$ cat src/rtl/cmp_share_arbiter.sv
// Round-robin arbiter sharing one W-bit MSB-first magnitude comparator among N requesters.
// Define CMP_ARB_STATS_EN to add the 16-bit saturating ops_cnt output.
module cmp_share_arbiter #(
    parameter int unsigned N  = 4,
    parameter int unsigned W  = 4,
    parameter int unsigned PW = 3
) (
    input  logic            clk,
    input  logic            rst_n,
    input  logic [N-1:0]    req,
    input  logic [N*W-1:0]  a_in,
    input  logic [N*W-1:0]  b_in,
    output logic [N-1:0]    gnt,
    output logic [N-1:0]    done,
    output logic            a_lt_b,
    output logic            a_gt_b,
    output logic            a_eq_b,
`ifdef CMP_ARB_STATS_EN
    output logic [15:0]     ops_cnt,
`endif
    output logic            busy
);

    typedef enum logic [1:0] {
        IDLE = 2'd0,
        CMP  = 2'd1,
        RESP = 2'd2
    } state_t;

    state_t          state_q;
    logic [PW-1:0]   ptr_q;
    logic [PW-1:0]   owner_q;
    logic [W-1:0]    a_q;
    logic [W-1:0]    b_q;
    logic [N-1:0]    done_q;
    logic            lt_q;
    logic            gt_q;
    logic            eq_q;

    logic            win_valid;
    logic [PW-1:0]   win_idx;
    logic [W-1:0]    a_sel;
    logic [W-1:0]    b_sel;
    logic [N-1:0]    owner_oh;
    logic            lt_d;
    logic            gt_d;
    logic            eq_d;
    logic            hi_eq;

    // Two passes give the rotating priority: indices above ptr first, then wrap to 0..ptr.
    always_comb begin
        win_valid = 1'b0;
        win_idx   = '0;
        for (int unsigned i = 0; i < N; i++) begin
            if (!win_valid && req[i] && (PW'(i) > ptr_q)) begin
                win_valid = 1'b1;
                win_idx   = PW'(i);
            end
        end
        for (int unsigned i = 0; i < N; i++) begin
            if (!win_valid && req[i] && (PW'(i) <= ptr_q)) begin
                win_valid = 1'b1;
                win_idx   = PW'(i);
            end
        end
    end

    always_comb begin
        gnt      = '0;
        owner_oh = '0;
        a_sel    = '0;
        b_sel    = '0;
        for (int unsigned i = 0; i < N; i++) begin
            gnt[i]      = (state_q == IDLE) && win_valid && (win_idx == PW'(i));
            owner_oh[i] = (owner_q == PW'(i));
            if (win_idx == PW'(i)) begin
                a_sel = a_in[i*W +: W];
                b_sel = b_in[i*W +: W];
            end
        end
    end

    // Cascade from MSB: a bit decides only while every higher bit pair was equal.
    always_comb begin
        hi_eq = 1'b1;
        lt_d  = 1'b0;
        gt_d  = 1'b0;
        for (int unsigned j = 0; j < W; j++) begin
            lt_d  = lt_d | (hi_eq & ~a_q[W-1-j] &  b_q[W-1-j]);
            gt_d  = gt_d | (hi_eq &  a_q[W-1-j] & ~b_q[W-1-j]);
            hi_eq = hi_eq & (a_q[W-1-j] ~^ b_q[W-1-j]);
        end
        eq_d = hi_eq;
    end

    always_ff @(posedge clk or negedge rst_n) begin
        if (!rst_n) begin
            state_q <= IDLE;
            ptr_q   <= PW'(N-1);
            owner_q <= '0;
            a_q     <= '0;
            b_q     <= '0;
            done_q  <= '0;
            lt_q    <= 1'b0;
            gt_q    <= 1'b0;
            eq_q    <= 1'b0;
        end else begin
            case (state_q)
                IDLE: begin
                    done_q <= '0;
                    if (win_valid) begin
                        a_q     <= a_sel;
                        b_q     <= b_sel;
                        owner_q <= win_idx;
                        ptr_q   <= win_idx;
                        state_q <= CMP;
                    end
                end
                CMP: begin
                    lt_q    <= lt_d;
                    gt_q    <= gt_d;
                    eq_q    <= eq_d;
                    done_q  <= owner_oh;
                    state_q <= RESP;
                end
                RESP: begin
                    done_q  <= '0;
                    state_q <= IDLE;
                end
                default: begin
                    done_q  <= '0;
                    state_q <= IDLE;
                end
            endcase
        end
    end

    assign done   = done_q;
    assign a_lt_b = lt_q;
    assign a_gt_b = gt_q;
    assign a_eq_b = eq_q;
    assign busy   = (state_q != IDLE);

`ifdef CMP_ARB_STATS_EN
    logic [15:0] ops_cnt_q;
    logic [15:0] ops_cnt_d;

    always_comb begin
        ops_cnt_d = ops_cnt_q;
        if ((state_q == RESP) && (ops_cnt_q != '1)) begin
            ops_cnt_d = ops_cnt_q + 16'd1;
        end
    end

    always_ff @(posedge clk or negedge rst_n) begin
        if (!rst_n) begin
            ops_cnt_q <= '0;
        end else begin
            ops_cnt_q <= ops_cnt_d;
        end
    end

    assign ops_cnt = ops_cnt_q;
`endif

endmodule

$ cat config.mk
export PLATFORM = ihp-sg13g2
export DESIGN_NAME = cmp_share_arbiter
export DESIGN_NICKNAME = d
export VERILOG_FILES = /design/src/rtl/cmp_share_arbiter.sv
export SDC_FILE = /design/constraint.sdc
export NUM_CORES = 1
export LEC_CHECK = 0
export BUFFER_PORTS_ARGS = -buffer_cell sg13g2_buf_4
export CAP_MARGIN = 20
export CORE_UTILIZATION = 53
export DETAILED_ROUTE_END_ITERATION = 8
export PLACE_DENSITY = 0.79
export RECOVER_POWER = 25
export SLEW_MARGIN = 5
export SYNTH_ARGS = -nofsm -noshare
export SYNTH_HDL_FRONTEND = slang
export SYNTH_SLANG_ARGS = --single-unit
$ cat constraint.sdc
create_clock -name clk -period 2.4 [get_ports clk]
set_input_delay 0.12 -clock clk [delete_from_list [all_inputs] [get_ports clk]]
set_output_delay 0.12 -clock clk [all_outputs]
set_load 0.01 [all_outputs]
## Word level (Yosys, flattened, before mapping)

Cells that the tools add are included.

- Bits in registers: 23
- Output and inout port bits: 12
- Logic and storage cells: 111

- Magnitude comparators: 6
- Equality and inequality tests: 8
- Muxes and demuxes: 25
- Bitwise gates (word level): 35
- Reductions and logical operators: 28

Operator list:

| kind | number |
|---|---|
| 2-to-1 mux 4 bit | 9 |
| AND 1 bit | 17 |
| logical AND 1 bit | 17 |
| equality test 3 x 2 -> 1 bit (second input constant) | 4 |
| 2-to-1 mux 2 bit | 5 |
| 2-to-1 mux 1 bit | 8 |
| inverter 1 bit | 8 |
| equality test 3 x 1 -> 1 bit (second input constant) | 2 |
| greater-than comparator 2 x 3 -> 1 bit (first input constant) | 2 |
| less-or-equal comparator 2 x 3 -> 1 bit (first input constant) | 2 |
| logical NOT 1 bit | 6 |
| logical NOT 3 bit | 2 |
| 2-to-1 mux 3 bit | 2 |
| bitwise OR 1 bit | 6 |
| one-hot mux 2 bit (2 select lines) | 1 |
| XNOR 1 bit | 4 |
| greater-than comparator 1 x 3 -> 1 bit (first input constant) | 1 |
| less-or-equal comparator 1 x 3 -> 1 bit (first input constant) | 1 |
| equality test 2 x 1 -> 1 bit (second input constant) | 1 |
| logical NOT 2 bit | 1 |
| != test 2 bit (second input constant) | 1 |
| AND reduction 2 bit | 1 |
| nonzero test 2 bit | 1 |

## Depth between registers and ports, before layout

Gate-level depths: netlist of the first run.

- Depth after elaboration: 31
- Gate-level depth with buffers: 8
- Depth with buffers taken out: 6

## Worst setup path after synthesis of the first run

No wires, ideal clock.

- Kind: register -> register
- Start point: register ptr_q[1]
- End point: register a_q[0]
- Arrival time: 0.851 ns
- Setup slack: 1.428 ns
- Cell stages (with the launch flop): 9
- Path buffers: 3
- Clock period less this slack: 0.972 ns
- Cell sequence: dfrbpq_1 > buf_8 > nor2_2 > a221oi_1 > buf_4 > o21ai_1 > buf_4 > or2_1 > nand3_1

- Cells in the longest elaborated chain, start to end: 31

RTL lines:

| what | RTL line | RTL |
|---|---|---|
| start, declared | 31 | `logic [PW-1:0] ptr_q;` |
| start signal, assigned | 99 | `ptr_q <= PW'(N-1);` |
| start signal, assigned | 115 | `ptr_q <= win_idx;` |
| greater-than comparator 1 x 3 -> 1 bit | 55 | `if (!win_valid && req[i] && (PW'(i) > ptr_q)) begin` |
| logical AND 1 bit | 55 |  |
| 2-to-1 mux 1 bit | 55 |  |
| logical NOT 1 bit | 55 |  |
| logical AND 1 bit (2 in a row) | 55 |  |
| 2-to-1 mux 1 bit | 55 |  |
| logical NOT 1 bit | 55 |  |
| logical AND 1 bit (2 in a row) | 55 |  |
| (+8 left out) | -- |  |
| logical NOT 1 bit | 61 | `if (!win_valid && req[i] && (PW'(i) <= ptr_q)) begin` |
| logical AND 1 bit (2 in a row) | 61 |  |
| 2-to-1 mux 1 bit | 61 |  |
| logical NOT 1 bit | 61 |  |
| logical AND 1 bit (2 in a row) | 61 |  |
| 2-to-1 mux 3 bit | 61 |  |
| logical NOT 3 bit | 76 | `if (win_idx == PW'(i)) begin` |
| 2-to-1 mux 4 bit (4 in a row) | 76 |  |
| end signal, assigned | 112 | `a_q <= a_sel;` |
| end, declared | 33 | `logic [W-1:0] a_q;` |

Parallel ways exist; a longest one is shown, timed or not.
A chain may end at the register's enable or synchronous reset.

## Worst setup path after layout of the first run

- Start point: register ptr_q[1]
- End point: output gnt[0]

- Cells in the longest elaborated chain, start to end: 28

RTL lines:

| what | RTL line | RTL |
|---|---|---|
| greater-than comparator 1 x 3 -> 1 bit | 55 |  |
| logical AND 1 bit | 55 |  |
| 2-to-1 mux 1 bit | 55 |  |
| logical NOT 1 bit | 55 |  |
| logical AND 1 bit (2 in a row) | 55 |  |
| 2-to-1 mux 1 bit | 55 |  |
| logical NOT 1 bit | 55 |  |
| logical AND 1 bit (2 in a row) | 55 |  |
| (+8 left out) | -- |  |
| logical NOT 1 bit | 61 |  |
| logical AND 1 bit (2 in a row) | 61 |  |
| 2-to-1 mux 1 bit | 61 |  |
| logical NOT 1 bit | 61 |  |
| logical AND 1 bit (2 in a row) | 61 |  |
| 2-to-1 mux 3 bit / 2-to-1 mux 1 bit (equally long branches) | 61 |  |
| logical NOT 3 bit / logical AND 1 bit (equally long branches) | 74 | `gnt[i] = (state_q == IDLE) && win_valid && (win_idx == PW'(i));` |
| logical AND 1 bit (*) | 74 |  |
| end, declared | 13 | `output logic [N-1:0] gnt,` |

Every way passes the cells marked *; elsewhere a longest branch is shown, timed or not.

==> impl_results.md, run 1 <==
- IO Pins: 50
- Synth Cell Area: 2450 um^2
- Starting density of the core: 56.3%
- Vias per inst: 5.87
- Max-fanout violation count: 0
- Compound-gate portion of the synthesized area: 17.0%
- Crit path cell chain: buf_1 -> nor2_2 -> a221oi_1 -> o21ai_1 -> nor2_1 -> buf_4
- Area after DPL: 3130 um^2
- VDD IR max: 0.00408 V
- Minimum clock period: 1400 ps
- Crit-path max FO: 6
- Switching Share: 32.0%
- Antenna Cells: 0
- Die Height: 103 um
- Core region area: 4350 um^2
- Initial drt markers: 118
- Top-count cell post-synth: dfrbpq_1
- Sequential share of power: 50.4%
- Req. time, crit path: 2280 ps
- Top Family by Delay on Critical Path: compound AO/OA/AOI/OAI gates
- Syn Inst Count: 176
- Largest family of logic cells by synthesized area: simple AND/OR/NAND/NOR gates
- Buf/Inv on CP: 2
- Final net count: 274
- Final HPWL DP: 4500 um
- Critical Path Sink Type: output pin
- Post-CTS Setup Bufs: 0
- Area grow syn2layout: 30.1%
- Slowest stage cell, crit path: dfrbpq_1
- Hold_buf cts: 0
- Largest net degree at the start of global routing: 9
- Largest cells by area after synthesis: dfrbpq_1, o21ai_1, nor3_1
- Peak Freq: 0.712 GHz
- Congestion Overflow GR: 0
- CTS max path bufs: 2
- DRC viols: 0
- Synth Flop Type: dfrbpq_1
- Total power: 1.53 mW
- First-pass GRT wire length: 8650 um
- Arrival time worst endpoint: 1280 ps
- # H-tree levels: 2
- Seq/Total Area, Yosys: 42.0%
- Clock network power share: 8.0%
- Worst-skew pair later-pin latency: 200 ps
- CTS tree: built
- Final Slew Violations: 0
- Xor-xnor portion of the synthesized cell area: 1.78%
- HP Class: in2reg
- ANT nets after route: 0
- Max-Slew Margin vs Limit: 90.3%
- CP max stage delay: 240 ps
- Net Sw Power: 0.491 mW
- Port-buffer cells: 49
- Pwr/cell area: 481 nW/um^2
- Area of the die: 10600 um^2
- Final Hold Fails: 0
- Via count: 1391
- Comb power frac: 41.6%
- Share of layout cells above drive strength 1: 25.3%
- Die X: 103 um
- Startpoint class of the critical path: flop
- Clock Skews: 12.6 ps
- MaxCap Viol Count: 0
- Status: complete, no violations
- Clk root buf: buf_2
- Post-DR wirelength/cell: 22.6 um
- Fin crit share: 58.5%
- Int Pwr: 1.04 mW
- YS warnings: 1
- Yosys reg bits: 21
- Placer Congestion: 0.514
- Commonest cells post-synth: dfrbpq_1, o21ai_1, inv_1
- Crit Path Category: reg2out
- Initial antenna violation count: 0
- Least-Margin Pin Slew: 243 ps
- # setup viols final: 0
- Post-Syn Nets: 214
- Setup TNS: 0 ps
- Largest area contributor in the netlist: dfrbpq_1
- First drt pass iteration count: 4
- Vias in the first global route: 1407
- Resized cells post-CTS: 0
- Leakage: 95.1 nW
- Final instance area: 3190 um^2
- Clock buffer count from CTS: 5
- N_taps: 0
- Clk slew on worst S/H paths: 70 ps
- RSZ-0062 raised after global routing: false
- Mux cell area share after synthesis: 0%
- Total track usage: 7.40%
- Synth top area share: 42.0%
- Simple-Gate Fraction of Synth Area: 29.6%
- Syn Area/Cell: 13.9 um^2
- Row cnt: 17
- Distinct cell type count after synthesis: 29
- Final wirelength: 5360 um
- CTS sink cnt: 21
==> sequential cells by signal, summed over array words and instances (netlist names) <==
signal	flops
a_gt_b	1
owner_q	2
state_q	2
ptr_q	2
a_q	4
a_eq_b	1
b_q	4
done	4
a_lt_b	1
==> logic make-up after synthesis <==
| group | Yosys count |
|---|---|
| compound gates | 41 |
| xor+xnor | 3 |
| flops | 21 |
| buf+inv | 29 |
| simple gates | 82 |
==> stage by stage <==
stage               util [%]  hold slack (ps)  setup WS [ps]  cells
floorplan                  -              217           1430    176
global placement        72.0              254           1220    229
detailed placement      72.0              264           1140    229
CTS                     73.4              119           1010    237
global route            73.3              116            909    237
finish                  73.3              125            995    237
==> final timing paths <==
path | slack (ps) | end | cells past startpoint | start
min in group asynchronous | 250 | a_gt_b$_DFFE_PN0P_ | 1 | rst_n
setup reg to reg | 1110 | b_q[1]$_DFFE_PN0P_ | 7 | ptr_q[1]$_DFFE_PN1P_
hold / removal | 130 | b_q[1]$_DFFE_PN0P_ | 3 | b_in[9]
setup / recovery | 1000 | gnt[0] | 6 | ptr_q[1]$_DFFE_PN1P_
max in group asynchronous | 1610 | done[3]$_DFF_PN0_ | 3 | rst_n
hold reg to reg | 290 | done[0]$_DFF_PN0_ | 1 | owner_q[0]$_DFFE_PN0P_
==> cell type report <==
class,instances,area (um^2)
clock inverters,3,16.3
flip-flops and latches,21,1030
repair buffers,63,806
fillers,209,1160
inverters,19,105
clock buffers,5,45.4
multi-input cells,126,1180
==> tightest hold or removal path, stage by stage <==
cell,delay (ps)
buf_4,60
a22oi_1,50
nand3_1,40
==> power groups by stage <==
stage	registers [mW]	logic [mW]	clock network, mW
5_1_grt	0.786	0.718	0.140
3_5_place_dp	0.783	0.637	0
6_report	0.773	0.638	0.123
4_1_cts	0.773	0.639	0.126
2_1_floorplan	0.767	0.447	0
3_3_place_gp	0.775	0.617	0
==> routing by layer <==
layer	global-route usage [%]	wire length [um]
Metal2	18.9	2860
Metal3	11.5	2300
Metal4	0.230	191
Metal5	0	0
==> cells in the final DEF (no fill, tap or decap) <==
cell / instances
nor2_2: 2
nor2_1: 16
dfrbpq_1: 21
nor2b_2: 1
nand2_1: 13
inv_2: 1
or2_1: 9
nor4_2: 1
buf_4: 48
buf_2: 5
nand3_1: 9
buf_1: 15
nand4_1: 1
a221oi_1: 2
xor2_1: 1
a21oi_1: 6
nor2b_1: 3
and2_1: 2
nand2b_1: 7
o21ai_1: 19
nor3_2: 1
a22oi_1: 10
a21o_2: 1
nand3b_1: 1
nor3_1: 16
xnor2_1: 2
a21o_1: 3
inv_1: 21
Power figures use the tool's default switching activity.
==> run 2, diff against run 1 <==
CORE_UTILIZATION = 47   (was 53)
PLACE_DENSITY = 0.74   (was 0.79)
clock period = 1.29 ns   (was 2.4 ns; I/O delays follow)
==> run 2 against run 1 <==
  * Sequential share of layout area is 0.48 points lower
  * Highest routed layer unchanged
  * Final cell count is 1.3% higher
  * Largest cell class unchanged
  * Largest power group unchanged
  * Utilization is 6.6 points lower
==> impl_results.md, run 2 (synthesis results as in run 1) <==
- Top Family by Delay on Critical Path: buffers and inverters
- Reg2reg start: ptr_q[1]$_DFFE_PN1P_
- R2R setup slack: 120 ps
- Worst-skew pair later-pin latency: 190 ps
- Least-Margin Pin Slew: 217 ps
- Final HPWL DP: 4630 um
- Area of the multi-input gates: 1180 um^2
- Buf/Inv on CP: 3
- Final Slew Violations: 0
- Most frequent cells in the layout: buf_4, inv_1, o21ai_1, dfrbpq_1, buf_1
- Critical path launch point: ptr_q[1]$_DFFE_PN1P_
- Max-fanout violation count: 0
- Req. time, crit path: 1230 ps
- Crit-path max FO: 8
- Placer Congestion: 0.555
- Most used cell, CP: buf_4
- Total power: 2.96 mW
- DRC viols: 0
- Worst R2R End: a_q[0]$_DFFE_PN0P_
- CTS tree: built
- CTS sink cnt: 21
- Minimum clock period: 1190 ps
- Die X: 107 um
- Peak Freq: 0.840 GHz
- Crit path cell chain: buf_1 -> nand2b_1 -> a21oi_1 -> nor4_2 -> buf_4 -> buf_4
- VDD IR max: 0.00559 V
- Area grow syn2layout: 32.5%
- Vias in the first global route: 1438
- IO Pins: 50
- Port-buffer cells: 49
- Slowest stage cell, crit path: dfrbpq_2
- Clk root buf: buf_4
- # H-tree levels: 2
- Commonest non-fill, non-tap cell in the layout: buf_4
- Final Hold Fails: 0
- Die Height: 107 um
- Clk slew on worst S/H paths: 50 ps
- Startpoint class of the critical path: flop
- Clock buffer count from CTS: 5
- MaxCap Viol Count: 0
- Final net count: 277
- Final setup margin: 99.9 ps
- Vias per inst: 5.86
- Fin crit share: 92.3%
- CP Depth: 6
- Setup TNS: 0 ps
- Core region area: 4870 um^2
- Initial antenna violation count: 0
- Leakage: 119 nW
- Area of the die: 11500 um^2
- Pwr/cell area: 913 nW/um^2
- Status: complete, no violations
- Arrival time worst endpoint: 1130 ps
- Largest net degree at the start of global routing: 9
- Via count: 1406
- Congestion Overflow GR: 0
- Initial drt markers: 83
- Clock Skews: 5.62 ps
- Starting density of the core: 50.3%
- Max-Slew Margin vs Limit: 91.4%
- Reg2Reg Depth: 7
- Share of layout cells above drive strength 1: 26.3%
- Post-DR wirelength/cell: 23.0 um
- CTS max path bufs: 2
- Critical Path Sink Type: output pin
- Antenna Cells: 0
- CP max stage delay: 230 ps
- HP Class: in2reg
- ANT nets after route: 0
- First drt pass iteration count: 4
- Filler cell count: 270
- RSZ-0062 raised after global routing: false
- Total track usage: 7.11%
- # setup viols final: 0
- CP endpoint: gnt[2]
- First-pass GRT wire length: 8730 um
- DP Worst Slack: 104 ps
- Final wirelength: 5510 um
- Hold_buf cts: 0
- Row cnt: 18
- Crit Path Category: reg2out
- N_taps: 0
- FF/Latch Area: 1030 um^2
run 2: cell count changes in the layout (fill, tap and decap cells not counted), sizes merged:
| cell | before | now |
|---|---|---|
| buf | 68 | 71 |
run 2: through the flow:
step | hold slack, ps | cell area [um^2] | instances | util, %
floorplan | 162 | 2450 | 176 | -
global placement | 256 | 3150 | 231 | 64.7
detailed placement | 257 | 3150 | 231 | 64.7
CTS | 71.6 | 3250 | 240 | 66.7
global route | 75.2 | 3250 | 240 | 66.7
finish | 80.6 | 3250 | 240 | 66.7
run 2: power breakdown:
part / switching (mW) / internal, mW
clock network: 0.148 / 0.150
registers: 0.158 / 1.30
logic: 0.623 / 0.586
total: 0.928 / 2.04
run 2: metal layers:
metal	part of all wire [%]	wire (um)	track usage, %
Metal2	55	3020	18.3
Metal3	43	2380	11.0
Metal4	2.0	113	0
Metal5	0	0	0
run 2: worst min-delay path, stage by stage:
cell and delay, ps:
buf_4 70, a22oi_1 50, nand3_1 30
run 2: area by class of cell:
class	count	area share, %
clock inverter	3	0.503
multi-input combinational	126	36.5
clock buffer	5	2.24
timing repair buffer	66	25.7
inverter	19	3.24
sequential	21	31.8
run 2: how the worst min path moves through the flow:
stage / from / endpoint / cells after the start
CTS: rst_n / a_gt_b$_DFFE_PN0P_ / 1
floorplan: rst_n / a_eq_b$_DFFE_PN0P_ / 0
detailed placement: owner_q[1]$_DFFE_PN0P_ / done[0]$_DFF_PN0_ / 1
finish: b_in[8] / b_q[0]$_DFFE_PN0P_ / 3
global placement: owner_q[1]$_DFFE_PN0P_ / done[0]$_DFF_PN0_ / 1
global route: b_in[11] / b_q[3]$_DFFE_PN0P_ / 3
run 2: timing repair:
item	in CTS	in global routing
pin swaps	1	1
setup buffers	1	0
endpoints found under the setup margin	2	5
resized for setup	1	3
==> run 3, diff against run 2 <==
PLACE_DENSITY = not set   (was 0.74)
PLACE_DENSITY_LB_ADDON = 0.05   (was not set)
==> run 3 against run 2 <==
  * Register-to-register slack barely moved
  * Final cell count is 0.42% higher
  * Count of clock-buffer cells in the layout unchanged
  * Sequential power barely moved
  * Wire length is 4.0% lower
  * Maximum frequency shrank 2.7%
  * Die area stayed put
  * Setup slack worse by 32 ps
  * Critical path depth is the same
  * First-iteration DRC count fell by 2.4%
  * Utilization hardly changed
  * Power fell by 0.37%
  * Largest power group unchanged
  * Highest routed layer unchanged
==> impl_results.md, run 3 (synthesis results as in run 1) <==
- Vias per inst: 5.71
- Post-DR wirelength/cell: 22.0 um
- Share of layout cells above drive strength 1: 25.3%
- Worst-skew pair later-pin latency: 190 ps
- IO Pins: 50
- Via count: 1376
- Top Family by Delay on Critical Path: compound AO/OA/AOI/OAI gates
- Sequential share of power: 49.1%
- Final HPWL DP: 4290 um
- Clk root buf: buf_4
- ANT nets after route: 0
- Total track usage: 6.50%
- Starting density of the core: 50.3%
- Vias in the first global route: 1363
- # H-tree levels: 2
- Final Hold Fails: 0
- Crit-path max FO: 8
- CTS sink cnt: 21
- Status: complete, no violations
- Initial drt markers: 81
- Minimum clock period: 1220 ps
- Core region area: 4870 um^2
- Area grow syn2layout: 32.4%
- Worst R2R End: a_q[2]$_DFFE_PN0P_
- Hold_buf cts: 0
- Int Pwr: 2.03 mW
- Slowest stage cell, crit path: dfrbpq_1
- Largest net degree at the start of global routing: 9
- Placer Congestion: 0.545
- Arrival time worst endpoint: 1160 ps
- Row cnt: 18
- Area after DPL: 3140 um^2
- Max-fanout violation count: 0
- Clock Skews: 5.04 ps
- Worst Hold Path EP: b_q[2]$_DFFE_PN0P_
- Antenna Cells: 0
- Final instance area: 3240 um^2
- Fin crit share: 94.8%
- R2R setup slack: 120 ps
- Critical Path Sink Type: output pin
- Filler cell count: 264
- Least-Margin Pin Slew: 224 ps
- CTS tree: built
- CP Depth: 6
- Total power: 2.95 mW
- Pwr/cell area: 910 nW/um^2
- Switching Share: 31.2%
- Clock buffer count from CTS: 5
- Final Slew Violations: 0
- Reg2Reg Depth: 7
- CTS max path bufs: 2
- Crit Path Category: reg2out
- Die X: 107 um
- Max-Slew Margin vs Limit: 91.1%
- Buf/Inv on CP: 2
- Hold Path Cell Cnt: 3
- Peak Freq: 0.818 GHz
- # setup viols final: 0
- VDD IR max: 0.00551 V
- First drt pass iteration count: 4
- CP max stage delay: 250 ps
- Most frequent cells in the layout: buf_4, inv_1, dfrbpq_1
- Setup TNS: 0 ps
- Hold path start: b_in[10]
- DRC viols: 0
- Clk slew on worst S/H paths: 40 ps
- Congestion Overflow GR: 0
- First-pass GRT wire length: 8150 um
- Clock network power share: 10.2%
- Leakage: 122 nW
- Area of the die: 11500 um^2
- Comb power frac: 40.8%
- Die Height: 107 um
- HP Class: in2reg
- Commonest non-fill, non-tap cell in the layout: buf_4
- Startpoint class of the critical path: flop
- Initial antenna violation count: 0
- Reg2reg start: ptr_q[1]$_DFFE_PN1P_
- RSZ-0062 raised after global routing: true
- MaxCap Viol Count: 0
- Final wirelength: 5300 um
- Net Sw Power: 0.921 mW
- Port-buffer cells: 49
- Req. time, crit path: 1230 ps
- Final net count: 278
- Crit path cell chain: nand2_1 -> a221oi_1 -> o21ai_1 -> buf_1 -> nor2_1 -> buf_4
- N_taps: 0
==> run 3: worst max-delay path by stage <==
stage	end	from	slack (ps)
after floorplan	a_q[0]$_DFFE_PN0P_	ptr_q[1]$_DFFE_PN1P_	320
after global placement	a_q[2]$_DFFE_PN0P_	ptr_q[1]$_DFFE_PN1P_	190
after detailed placement	b_q[2]$_DFFE_PN0P_	ptr_q[0]$_DFFE_PN1P_	160
after CTS	gnt[0]	ptr_q[1]$_DFFE_PN1P_	30
after global routing	gnt[0]	ptr_q[0]$_DFFE_PN1P_	-50
final	gnt[0]	ptr_q[0]$_DFFE_PN1P_	70
==> run 3: area by class of cell <==
| cell class | instances | area, um^2 | share of cell area [%] |
|---|---|---|---|
| multi-input combinational | 126 | 1180 | 36.5 |
| sequential | 21 | 1030 | 31.7 |
| timing repair buffer | 67 | 836 | 25.8 |
| inverter | 19 | 105 | 3.24 |
| clock buffer | 5 | 72.6 | 2.24 |
| clock inverter | 3 | 16.3 | 0.503 |
==> run 3: repair_timing <==
| action | 4_1_cts | 5_1_grt |
|---|---|---|
| endpoints found under the setup margin | 0 | 2 |
| gates resized for setup | 0 | 1 |
| hold endpoints to repair | 0 | 0 |
| setup buffers | 0 | 3 |
==> run 3: through the flow <==
| stage | utilization (%) | std cells | hold WS, ps | worst slack (ps) |
|---|---|---|---|---|
| finish | 66.7 | 241 | 77.3 | 67.5 |
| global route | 66.7 | 241 | 77.6 | -50.1 |
| CTS | 66.3 | 238 | 73.8 | 27.9 |
| detailed placement | 64.5 | 230 | 261 | 162 |
| global placement | 64.5 | 230 | 258 | 193 |
| floorplan | - | 176 | 162 | 318 |
==> run 3: power by group through the flow <==
stage	clock (mW)	combinational (mW)	sequential, mW
2_1_floorplan	0	0.832	1.43
3_3_place_gp	0	1.15	1.44
3_5_place_dp	0	1.18	1.46
4_1_cts	0.305	1.18	1.45
5_1_grt	0.327	1.34	1.47
6_report	0.301	1.20	1.45
==> run 3: layer usage <==
metal,vias to the layer above,wire length (um),track usage [%]
Metal3,20,2290,10.2
Metal1,737,-,-
Metal5,-,0,0
Metal2,619,2950,16.5
Metal4,0,62,0
==> run 3: worst register-to-register path: cells and delay by family (launching register included) <==
kind	cells	stage delay, ps
buffers and inverters	2	330
AOI/OAI and AO/OA	2	250
DFF	1	250
and+or+nand+nor	3	210
